--- config.mk ---
export PLATFORM = ihp-sg13g2
export DESIGN_NAME = spi_read_sequencer
export DESIGN_NICKNAME = d
export VERILOG_FILES = /design/src/rtl/spi_read_sequencer.sv
export SDC_FILE = /design/constraint.sdc
export NUM_CORES = 1
export LEC_CHECK = 0
export ABC_AREA = 1
export ABC_CLOCK_PERIOD_IN_PS = 1500
export BUFFER_PORTS_ARGS = -buffer_cell sg13g2_buf_2
export CAP_MARGIN = 20
export CELL_PAD_IN_SITES_DETAIL_PLACEMENT = 1
export CELL_PAD_IN_SITES_GLOBAL_PLACEMENT = 1
export CORE_MARGIN = 22
export CORE_UTILIZATION = 25
export DETAILED_ROUTE_END_ITERATION = 16
export PLACE_DENSITY = 0.54
export RECOVER_POWER = 100
export SLEW_MARGIN = 20
export SYNTH_ARGS = -nofsm -noshare
export SYNTH_HDL_FRONTEND = slang
export SYNTH_SLANG_ARGS = --single-unit
--- constraint.sdc ---
create_clock -name clk -period 1.5 [get_ports clk]
set_input_delay 0.15 -clock clk [delete_from_list [all_inputs] [get_ports clk]]
set_output_delay 0.15 -clock clk [all_outputs]
set_load 0.05 [all_outputs]
--- src/rtl/spi_read_sequencer.sv ---
// Read-transaction controller in front of spi_master: sends a command byte, then N dummy
// bytes, and packs the returned bytes into one response word. Option: SPI_SEQ_CHIP_RDY_EN.
module spi_read_sequencer #(
   parameter int unsigned MAX_BYTES      = 4,
   parameter int unsigned TIMEOUT_CYCLES = 1024
) (
   input  logic                   clk,
   input  logic                   rst,
   input  logic                   req_valid,
   output logic                   req_ready,
   input  logic [7:0]             req_cmd,
   input  logic [2:0]             req_len,
   output logic                   spi_start,
   output logic [7:0]             spi_data_in,
   input  logic                   spi_busy,
   input  logic                   spi_new_data,
   input  logic [7:0]             spi_data_out,
   input  logic                   spi_chip_rdy,
   output logic                   rsp_valid,
   input  logic                   rsp_ready,
   output logic [8*MAX_BYTES-1:0] rsp_data,
   output logic [2:0]             rsp_len,
   output logic                   rsp_err
);

   localparam int unsigned W   = 8 * MAX_BYTES;
   localparam int unsigned CW  = $clog2(MAX_BYTES + 2);
   localparam int unsigned WDW = $clog2(TIMEOUT_CYCLES + 1);

   typedef enum logic [2:0] {
      IDLE,
`ifdef SPI_SEQ_CHIP_RDY_EN
      WAIT_RDY,
`endif
      SEND,
      WAIT_BYTE,
      DONE
   } state_t;

   state_t          state;
   logic [7:0]      cmd_q;
   logic [CW-1:0]   byte_cnt;
   logic [CW-1:0]   len_clamp;
   logic            first_byte;
   logic [WDW-1:0]  wdog;
   logic            wd_expired;

   assign req_ready  = (state == IDLE);
   assign wd_expired = (wdog == WDW'(TIMEOUT_CYCLES - 1));

`ifndef SPI_SEQ_CHIP_RDY_EN
   logic unused_chip_rdy;
   assign unused_chip_rdy = spi_chip_rdy;
`endif

   always_comb begin
      if (32'(req_len) > MAX_BYTES) len_clamp = CW'(MAX_BYTES);
      else                          len_clamp = CW'(req_len);
   end

   always_ff @(posedge clk) begin
      if (rst) begin
         state       <= IDLE;
         cmd_q       <= '0;
         byte_cnt    <= '0;
         first_byte  <= 1'b0;
         wdog        <= '0;
         spi_start   <= 1'b0;
         spi_data_in <= '0;
         rsp_valid   <= 1'b0;
         rsp_data    <= '0;
         rsp_len     <= '0;
         rsp_err     <= 1'b0;
      end else begin
         spi_start <= 1'b0;
         unique case (state)
            IDLE: begin
               if (req_valid) begin
                  cmd_q      <= req_cmd;
                  byte_cnt   <= len_clamp + CW'(1);
                  first_byte <= 1'b1;
                  wdog       <= '0;
                  rsp_data   <= '0;
                  rsp_len    <= '0;
                  rsp_err    <= 1'b0;
`ifdef SPI_SEQ_CHIP_RDY_EN
                  state <= WAIT_RDY;
`else
                  // Command start issued straight from IDLE so it appears the cycle after accept.
                  if (!spi_busy) begin
                     spi_start   <= 1'b1;
                     spi_data_in <= req_cmd;
                     state       <= WAIT_BYTE;
                  end else begin
                     state <= SEND;
                  end
`endif
               end
            end
`ifdef SPI_SEQ_CHIP_RDY_EN
            WAIT_RDY: begin
               if (spi_chip_rdy) begin
                  wdog  <= '0;
                  state <= SEND;
               end else if (wd_expired) begin
                  rsp_err   <= 1'b1;
                  rsp_valid <= 1'b1;
                  wdog      <= '0;
                  state     <= DONE;
               end else begin
                  wdog <= wdog + WDW'(1);
               end
            end
`endif
            SEND: begin
               if (!spi_busy) begin
                  spi_start   <= 1'b1;
                  spi_data_in <= first_byte ? cmd_q : 8'h00;
                  wdog        <= '0;
                  state       <= WAIT_BYTE;
               end
            end
            WAIT_BYTE: begin
               // A byte arriving on the expiry cycle still counts.
               if (spi_new_data) begin
                  wdog       <= '0;
                  byte_cnt   <= byte_cnt - CW'(1);
                  first_byte <= 1'b0;
                  if (!first_byte) begin
                     rsp_data <= W'({rsp_data, spi_data_out});
                     rsp_len  <= rsp_len + 3'd1;
                  end
                  if (byte_cnt == CW'(1)) begin
                     rsp_valid <= 1'b1;
                     state     <= DONE;
                  end else begin
                     state <= SEND;
                  end
               end else if (wd_expired) begin
                  rsp_err   <= 1'b1;
                  rsp_valid <= 1'b1;
                  wdog      <= '0;
                  state     <= DONE;
               end else begin
                  wdog <= wdog + WDW'(1);
               end
            end
            DONE: begin
               if (rsp_ready) begin
                  rsp_valid <= 1'b0;
                  state     <= IDLE;
               end
            end
            default: state <= IDLE;
         endcase
      end
   end

endmodule

Yosys cells after proc, flatten, opt, wreduce, memory -nomap -nowiden
Index checks and enable logic that the tools add are counted.
- register bits: 72
- output and inout port bits: 47
- add/subtract/negate cells: 4
- order comparisons: 1
- equality and inequality tests: 15
- multiplexer cells: 44
- reduce and logical (&&, ||, !) cells: 13
- operators by type and width (kind ; count):
    $mux 32 ; 3
    $pmux 32 s2 ; 1
    $mux 11 ; 4
    $mux 3 ; 11
    $pmux 11 s3 ; 1
    $mux 8 ; 4
    $reduce_and 4->1 ; 5
    $ne 2x2->1 const B ; 8
    $pmux 8 s2 ; 1
    $pmux 3 s2 ; 2
    $pmux 3 s4 ; 1
    $add 11x1->11 const B ; 1
    $eq 11x10->1 const B ; 1
    $mux 1 ; 10
    $pmux 1 s2 ; 4
    $add 3x1->3 const B ; 2
    $eq 3x1->1 const B ; 2
    $eq 3x2->1 const B ; 2
    $ne 3x3->1 const B ; 2
    $reduce_and 3->1 ; 2
    $reduce_bool 2->1 ; 3
    $mux 2 ; 2
    $gt 3x3->1 const B ; 1
    $logic_not 3->1 ; 1
    3 further kinds ; 3

Logic depth before layout (Yosys ltp)
Gate-level depths: netlist of run 1.
- depth after elaboration: 5
- mapped depth: 10
- depth with buffers taken out: 10

Worst setup path after synthesis of run 1
No wires, ideal clock.
- kind: register -> register
- from: register state[1]
- to: register spi_data_in[3]
- arrival: 1.127 ns
- required time: 1.376 ns
- slack: 0.249 ns
- cell stages (with the launch flop): 8
- path buffers: 2
- cell sequence: dfrbpq_1 > nor2_2 > nand2_1 > buf_1 > a21oi_2 > buf_2 > o21ai_1 > a21oi_1
- word-level cells in the longest chain between the ends: 3
- elaborated cells on any way between the ends: 8
- classes of those cells: eq/ne: 4; mux: 1; reduce/logical: 3
- ends and longest elaborated chain (element ; line ; source):
    from (decl) ; 40 ; state_t state;
    from (signal assigned) ; 63 ; state <= IDLE;
    from (signal assigned) ; 93 ; state <= WAIT_BYTE;
    from (signal assigned) ; 95 ; state <= SEND;
    $logic_not 3->1 (*) ; -- ;
    net req_ready ; 10 ; output logic req_ready,
    $ne 2x2->1 (no source line) or $reduce_bool 2->1 (tied branches) ; -- ;
    $reduce_and 4->1 (no source line) ; -- ;
    to (signal assigned) ; 92 ; spi_data_in <= req_cmd;
    to (signal assigned) ; 118 ; spi_data_in <= first_byte ? cmd_q : 8'h00;
    to (decl) ; 14 ; output logic [7:0] spi_data_in,
Mark *: on every way through the listed nets, which the timed path passes. The rest lies on a longest branch.
A chain may end at the register's enable or synchronous reset.

Worst setup path after layout of run 1
- from: register state[1]
- to: register rsp_valid
- word-level cells in the longest chain between the ends: 3
- elaborated cells on any way between the ends: 8
- classes of those cells: eq/ne: 5; mux: 1; reduce/logical: 2
- ends and longest elaborated chain (element ; line ; source):
    $eq 3x2->1 ; 76 ; unique case (state)
    $ne 3x3->1 (no source line) (tied with other cells) ; -- ;
    $reduce_and 4->1 (no source line) ; -- ;
    to (signal assigned) ; 70 ; rsp_valid <= 1'b0;
    to (signal assigned) ; 134 ; rsp_valid <= 1'b1;
    to (signal assigned) ; 141 ; rsp_valid <= 1'b1;
    to (decl) ; 19 ; output logic rsp_valid,
Parallel ways exist; a longest one is shown, timed or not.

==> results.toml, run 1 <==
[critical_path]
cp_common_cell = "nor2_1"
max_stage_delay_ns = 0.24
slowest_stage = "dfrbpq_1"
crit_fanout = 6
cp_cell_sequence = "inv_1 > nor2_2 > buf_1 > inv_1 > nor2_1 > buf_1 > nand2_1 > nand2_2 > nor2b_2 > nor2_1 > nor2_1"
cp_data_required_time_ns = 1.68
path_class = "register to register"
worstSetupStartpointType = "register"
worstPathArrival_ns = 1.49
cp-end-kind = "register"

[placement]
port_buffers = 71
dp_slack_ns = 0.212
place.gp.congestion = 0.536
dpl.hpwl_mm = 9.76
place_area_mm2 = 0.00715
dp.cells = 505

[final_layout]
layout-drive-gt1-share_pct = 10.7
fin_area_mm2 = 0.00784
nNetsFinal = 550
final_cell_mix = "78 x buf_1, 71 x dfrbpq_1, 71 x tiehi"
fin_cells = 531
area_delta_synth_final_pct = 32.8
final_common_cell = "buf_1"
utilization_pct = 33.9
n_antenna_cell = 0

[run_status]
violations = "fanout limit"
outcome = "finished with violations"

[timing]
drv_fanout = 1
clock_skew_ns = 0.00540
max_slew.worst_pin.slew_ns = 0.249
rsz0062_at_grt = "no"
slew_violations = 0
holdWs_ns = 0.0258
fin_crit_ns = 1.31
hold_violations = 0
setup_ws_ns = 0.189
relSlewSlack_pct = 90.1
fin_tns_setup_ns = 0
finalSetupViolations = 0
min_period_over_period_pct = 87.4
clock.fmax_mhz = 763

[route]
firstDrtPassIters = 3
drt_wl_total_mm = 12.7
drt.antenna.violating_nets = 0
drt_first_iter_violations = 95
wl_per_cell_um = 23.9
via_count = 2739
via_per_inst = 5.16
drc = 0

[power]
p_leak_nw = 949
total_power_mw = 6.59
power_density_mw_per_mm2 = 841
max-vdd-ir-drop_mv = 11.8

[clock_tree]
clock_latency_ns = 0.29
root_buffer = "buf_8"
clk_pin_slew_ns = 0.03
clkSinkCount = 71
post_cts_resized = 0
cts_buffers = 17
h-tree-depth = 4
cts_max_path_buffers = 2
holdBufCountCts = 0
cts_tree = "built"
cts_setup_buffers = 0

[grt]
grt_usage_pct = 4.58
grt_max_degree = 17
antenna_found_initial = 0
grt_pass1_vias = 3088
grt_pass1_wl_mm = 20.0
overflow = 0

[synth]
synth_area_per_cell_um2 = 17.0
synth_area_leaders = "dfrbpq_1 59%, a22oi_1 7.0%, o21ai_1 6.8%"
yosys.area_share.simple_pct = 13.3
synth-xor-area-share_pct = 0
yosys.cell_types.count = 25
synthMuxAreaShare_pct = 0
synthCells = 347
netlist_area_mm2 = 0.00590
synth_compound_area_share_pct = 20.6
yosys.area.top_type = "dfrbpq_1"
synth_seq_cells = 71
ys.warnings.count = 1
synth_comb_area_leader = "compound AO/OA/AOI/OAI gates"
netlist.area_leader.share_pct = 59.0
ys_seq_area_share_pct = 59.0

[die]
die_h_um = 198
n_tap_cell = 0
ios = 73
start_util_pct = 25.5
die_area_mm2 = 0.0391
core-area_mm2 = 0.0232
die_w_um = 198
placementRows = 40

[flow_run]
cap_viol_max_count = 0

[min_path]
hold_class = "input pin to register"
-- area by class of cell --
type                       instances  area, µm²
tie                               71        515
fill                            1684      15300
inverter                          39        216
clock inverter                     9       49.0
timing repair buffer             105        840
sequential                        71       3480
multi-input combinational        219       1990
clock buffer                      17        749
-- critical path: cells and delay by family (launching register included) --
kind / cells / cell delay, ns
AND/OR/NAND/NOR: 7 / 0.51
buffers and inverters: 4 / 0.46
flip-flops: 1 / 0.24
-- flip-flops by register name (all words and copies together), names as in the netlist, 2 cells and up --
| register | cells |
|---|---|
| rsp_len | 3 |
| cmd_q | 8 |
| wdog | 11 |
| state | 2 |
| rsp_data | 32 |
| byte_cnt | 3 |
| spi_data_in | 8 |
-- kinds of logic (layout without fill, tap and decap cells) --
| logic type | after synthesis | after routing |
|---|---|---|
| other | 1 | 71 |
| AO/OA/AOI/OAI | 124 | 124 |
| flip-flops | 71 | 71 |
| AND/OR/NAND/NOR | 95 | 95 |
| buffers and inverters | 56 | 170 |
-- final timing paths --
path	startpoint	to	slack [ns]	cells after the start
setup / recovery	state[1]	rsp_valid	0.19	11
hold / removal	rst	rsp_data[27]	0.03	2
setup reg to reg	state[1]	rsp_valid	0.19	11
hold reg to reg	cmd_q[1]	cmd_q[1]	0.29	2
-- Yosys cell counts --
master and count:
buf_8 4, nand3_1 5, a21oi_2 3, inv_1 37
o21ai_1 44, nor2_2 4, nor2_1 51, nand2_1 12
tiehi 1, nand4_1 2, a22oi_1 38, a221oi_1 1
a21oi_1 38, nand2_2 4, nor2b_2 1, buf_1 9
nor3_2 2, and3_1 1, nor2b_1 3, dfrbpq_1 71
nor3_1 7, buf_2 4, inv_2 2, and2_1 2
nand2b_1 1
-- per-layer routing --
layer | wire [µm] | part of all wire [%] | GRT usage [%]
Metal3 | 5780 | 46 | 7.57
Metal5 | 0 | 0 | 0
Metal2 | 6900 | 54 | 11.1
Metal4 | 0 | 0 | 0
-- report_power, final --
| group | switching, mW | internal, mW | total [mW] |
|---|---|---|---|
| clock network | 0.677 | 1.61 | 2.29 |
| logic | 0.921 | 0.385 | 1.31 |
| registers | 0.0989 | 2.90 | 3.00 |
Power figures use the tool's default switching activity.
==> inputs of run 2 (changes only) <==
Settings changed: ABC_AREA 1 to unset.
==> run 2 against run 1 <==
  * The run still ends with fanout limit unresolved
  * Critical path depth shrank 4
  * Clock-buffer cell count is the same
  * Die area up 6.1%
  * Combinational power up 9%
  * Synthesized cell count up 13%
  * Final area grew 7.2%
  * Clock power is essentially flat
  * Sequential cell count is the same
  * Routed wire length increased by 16%
  * Via count increased by 16%
  * Critical endpoint is now rsp_data[30]
  * Largest power group unchanged
  * Highest routed layer is now Metal4
==> results.toml, run 2 <==
[clock_tree]
clk_pin_slew_ns = 0.03
root_buffer = "buf_8"
clock_latency_ns = 0.31
cts_max_path_buffers = 2
post_cts_resized = 0
cts_setup_buffers = 0
h-tree-depth = 4
cts_tree = "built"
clkSinkCount = 71
cts_buffers = 17
holdBufCountCts = 0

[timing]
rsz0062_at_grt = "no"
clock_skew_ns = 0.0245
slew_violations = 0
drv_fanout = 1
finalSetupViolations = 0
fin_tns_setup_ns = 0
min_period_over_period_pct = 91.3
hold_violations = 0
max_slew.worst_pin.slew_ns = 0.299
fin_crit_ns = 1.37
clock.fmax_mhz = 730
setup_ws_ns = 0.130
relSlewSlack_pct = 88.1

[synth]
synth_commonest_cells = "71 x dfrbpq_1, 65 x a21oi_1, 62 x nand2_1"
synth_flop_cell = "dfrbpq_1"
synth_area_per_cell_um2 = 16.2
yosys.area.top_type = "dfrbpq_1"
synth-xor-area-share_pct = 0.228
synth_seq_cells = 71
ys_seq_area_share_pct = 54.6
synth_most_common_cell = "dfrbpq_1"
yosys.cell_types.count = 30
synth_comb_area_leader = "simple AND/OR/NAND/NOR gates"
synthCells = 393
synth_area_leaders = "dfrbpq_1 55%, a21oi_1 9.3%, nand2_1 7.1%"
netlist.area_leader.share_pct = 54.6
ys.warnings.count = 1
synth_compound_area_share_pct = 13.3
synthMuxAreaShare_pct = 0.855
yosys.area_share.simple_pct = 25.8
netlist_area_mm2 = 0.00636

[die]
die_h_um = 204
die_w_um = 204
ios = 73
n_tap_cell = 0
placementRows = 42
core-area_mm2 = 0.0253
start_util_pct = 25.2
die_area_mm2 = 0.0414

[final_layout]
final_cell_mix = "88 x buf_1, 71 x dfrbpq_1, 71 x tiehi"
largest_reg_flops = 32
num-fill-cells = 1867
largest-register = "rsp_data"
n_antenna_cell = 0
area_delta_synth_final_pct = 32.1
layout-drive-gt1-share_pct = 8.25
regArea_mm2 = 0.00348
multi_input_area_mm2 = 0.00254
final_common_cell = "buf_1"
nNetsFinal = 601
reg_top3 = "rsp_data x32, wdog x11"

[route]
drt_wl_total_mm = 14.7
wl_per_cell_um = 25.3
via_count = 3189
drc = 0
via_per_inst = 5.48
drt_first_iter_violations = 123
drt.antenna.violating_nets = 0
firstDrtPassIters = 4

[placement]
place.gp.congestion = 0.531
port_buffers = 71
dpl.hpwl_mm = 11.3
dp_slack_ns = 0.159

[critical_path]
max_stage_delay_ns = 0.24
cp_common_cell = "and2_1"
worstSetupStartpointType = "register"
cp_num_buf_inv = 2
cp_top_family = "simple AND/OR/NAND/NOR gates"
worstPathArrival_ns = 1.54
cp_cell_sequence = "mux2_1 > and2_1 > and2_1 > buf_8 > buf_1 > nand3_1 > a21oi_1"
cp-end-kind = "register"
slowest_stage = "dfrbpq_1"
path_class = "register to register"
cp_data_required_time_ns = 1.67
crit_fanout = 8

[run_status]
outcome = "finished with violations"
violations = "fanout limit"

[min_path]
hold_class = "input pin to register"

[flow_run]
cap_viol_max_count = 0

[grt]
grt_max_degree = 17
overflow = 0
grt_usage_pct = 4.93
grt_pass1_wl_mm = 23.0
antenna_found_initial = 0
grt_pass1_vias = 3452

[power]
power_density_mw_per_mm2 = 791
p_leak_nw = 1040
max-vdd-ir-drop_mv = 27.9
[run 2: cell count changes in the layout (fill, tap and decap cells not counted), sizes merged, moves of 10 or more]
cell   previous run  this run
nand4             2        12
buf             122       135
o21ai            44        17
nand3             5        38
a21oi            41        65
inv              48        18
nor2             55        24
nand2            16        63
a22oi            38         3
[run 2: cell type report]
cell class / instances / share of cell area [%]
clock inverters: 9 / 0.583
inverters: 9 / 0.583
tie cells: 71 / 6.13
flip-flops and latches: 71 / 41.4
clock buffers: 17 / 8.91
repair buffers: 124 / 12.2
multi-input cells: 281 / 30.2
[run 2: cell families after synthesis]
kind of cell              after synthesis
and+or+nand+nor                       187
AOI/OAI and AO/OA                      90
DFF                                    71
buffers and inverters                  40
muxes                                   3
xor gates and xnor gates                1
other                                   1
[run 2: power by group]
group / internal (mW) / switching, mW / total, mW
clock network: 1.61 / 0.684 / 2.30
registers: 2.83 / 0.0911 / 2.92
logic: 0.435 / 0.994 / 1.43
[run 2: final timing paths]
path / end / from / cells after the start / slack, ns
max: rsp_data[30] / state[1] / 7 / 0.13
min: cmd_q[4] / req_cmd[4] / 3 / 0.03
max reg2reg: rsp_data[30] / state[1] / 7 / 0.13
min reg2reg: wdog[10] / wdog[10] / 2 / 0.30
[run 2: layer usage]
| metal | GRT usage [%] | vias to the layer above | wire length [µm] |
|---|---|---|---|
| Metal2 | 12.3 | 1448 | 8080 |
| Metal1 | - | 1725 | - |
| Metal3 | 7.90 | 16 | 6610 |
| Metal4 | 0 | 0 | 34 |
| Metal5 | 0 | - | 0 |
[run 2: metrics by stage]
step / hold slack (ns) / power [mW] / std cells / instance area (µm²) / util (%)
after floorplan: 0.256 / 3.91 / 463 / 6870 / -
after global placement: 0.277 / 4.40 / 550 / 7610 / 30.1
after detailed placement: 0.280 / 4.41 / 550 / 7610 / 30.1
after CTS: 0.00560 / 6.76 / 576 / 8410 / 33.2
after global routing: 0.000455 / 6.96 / 582 / 8410 / 33.2
final: 0.0309 / 6.65 / 582 / 8410 / 33.2
[run 2: worst register-to-register path, stage by stage (launching register included)]
cell      delay, ns
dfrbpq_1       0.24
mux2_1         0.19
and2_1         0.14
and2_1         0.17
buf_8          0.12
buf_1          0.17
nand3_1        0.12
a21oi_1        0.10
==> inputs of run 3 (changes only) <==
==> constraint.sdc (replaced) <==
create_clock -name clk -period 1.5 [get_ports clk]
set_input_delay 0.075 -clock clk [delete_from_list [all_inputs] [get_ports clk]]
set_output_delay 0.075 -clock clk [all_outputs]
set_load 0.05 [all_outputs]
==> run 3 against run 2 <==
  * Largest cell class unchanged
  * Combinational power up 4%
  * Cell count is 3.3% higher
  * Critical endpoint is now rsp_data[10]
  * Setup slack got worse by 0.021 ns
  * The flow still finishes with violations (fanout limit)
  * Total power up 0.91%
  * Largest power group unchanged
  * Die area did not move
  * Global-route usage is essentially flat
  * Sequential cell count is the same
  * Register-to-register slack lost 0.02 ns
  * Clock power hardly changed
  * Critical path depth rose by 1
==> results.toml, run 3 (same netlist as run 2, synthesis figures left out) <==
[timing]
slew_violations = 0
min_period_over_period_pct = 92.7
finalSetupViolations = 0
fin_tns_setup_ns = 0
clock.fmax_mhz = 719
rsz0062_at_grt = "no"
hold_violations = 0
relSlewSlack_pct = 87.0
setup_ws_ns = 0.109
drv_fanout = 1
clock_skew_ns = 0.0172
max_slew.worst_pin.slew_ns = 0.326
fin_crit_ns = 1.39

[route]
drt.antenna.violating_nets = 0
via_per_inst = 5.44
wl_metal3_mm = 6.79
drt_wl_total_mm = 14.9
drc = 0
drt_first_iter_violations = 117
firstDrtPassIters = 4
wirelength_metal2_mm = 7.98
via_count = 3272
wl_metal4_um = 96
wl_per_cell_um = 24.7

[die]
die_h_um = 204
die_area_mm2 = 0.0414
ios = 73
core-area_mm2 = 0.0253
placementRows = 42
start_util_pct = 25.2
die_w_um = 204
n_tap_cell = 0

[clock_tree]
h-tree-depth = 4
clk_pin_slew_ns = 0.03
clock_latency_ns = 0.31
cts_buffers = 17
root_buffer = "buf_8"
clkSinkCount = 71
cts_tree = "built"
cts_setup_buffers = 0
cts_max_path_buffers = 2

[critical_path]
worstSetupStartpointType = "register"
cp_data_required_time_ns = 1.66
cp-end-kind = "register"
worstPathArrival_ns = 1.55
crit_fanout = 8
r2r_slack_ns = 0.11
path_class = "register to register"

[placement]
dpl.hpwl_mm = 11.5
port_buffers = 71
dp_slack_ns = 0.0702
place.gp.congestion = 0.535
dp.cells = 557

[final_layout]
num-fill-cells = 1868
final_cell_mix = "96 x buf_1, 71 x dfrbpq_1, 71 x tiehi"
reg_top3 = "rsp_data x32, wdog x11"
final_common_cell = "buf_1"
largest_reg_flops = 32
area_delta_synth_final_pct = 36.0
largest-register = "rsp_data"
multi_input_area_mm2 = 0.00255
layout-drive-gt1-share_pct = 8.15
fin_cells = 601
utilization_pct = 34.2
n_antenna_cell = 0
regArea_mm2 = 0.00348
nNetsFinal = 620

[min_path]
hold_class = "input pin to register"

[power]
max-vdd-ir-drop_mv = 8.21
total_power_mw = 6.71
power_density_mw_per_mm2 = 775
p_leak_nw = 1030

[run_status]
violations = "fanout limit"
outcome = "finished with violations"

[grt]
grt_max_degree = 17
grt_pass1_vias = 3536
grt_usage_pct = 4.97
overflow = 0
grt_pass1_wl_mm = 23.3
antenna_found_initial = 0

[flow_run]
cap_viol_max_count = 0
## run 3: final timing paths
kind | from | to | cells after the start
setup reg to reg | state[1] | rsp_data[10] | 8
hold reg to reg | wdog[10] | wdog[10] | 2
hold / removal | req_valid | first_byte | 3
setup / recovery | state[1] | rsp_data[10] | 8
## run 3: final cells by class
class	instances	area share, %
clock inverter	9	0.566
tie	71	5.95
clock buffer	17	8.65
multi-input combinational	281	29.4
sequential	71	40.2
inverter	9	0.566
timing repair buffer	143	14.6
## run 3: timing repair
item / 4_1_cts / 5_1_grt
hold endpoints to repair: 17 / 1
endpoints found under the setup margin: 0 / 8
gates resized for setup: 0 / 2
hold buffers: 17 / 1
## run 3: where the power goes
| part | total (mW) | internal [mW] | switching, mW |
|---|---|---|---|
| logic | 1.49 | 0.477 | 1.01 |
| registers | 2.92 | 2.83 | 0.0910 |
| clock network | 2.30 | 1.61 | 0.685 |
| total | 6.71 | 4.92 | 1.79 |
## run 3: metal layers
metal | GRT usage (%) | share of wire, % | vias to the layer above
Metal1 | - | - | 1762
Metal2 | 12.2 | 54 | 1487
Metal3 | 8.11 | 46 | 23
Metal4 | 0 | 0.65 | 0
Metal5 | 0 | 0 | -
## run 3: worst max-delay path, cell delays in order, from the launching register on
cell,delay [ns]
dfrbpq_1,0.20
mux2_1,0.18
and2_1,0.15
and2_2,0.18
buf_2,0.11
buf_1,0.16
buf_1,0.11
nand3_1,0.08
a21oi_1,0.08
## run 3: through the flow
step / cell area, µm² / hold slack [ns]
after global routing: 8660 / 0.0345
final: 8660 / 0.0458
after floorplan: 6870 / 0.181
after CTS: 8740 / 0.00501
after detailed placement: 7670 / 0.260
after global placement: 7660 / 0.256
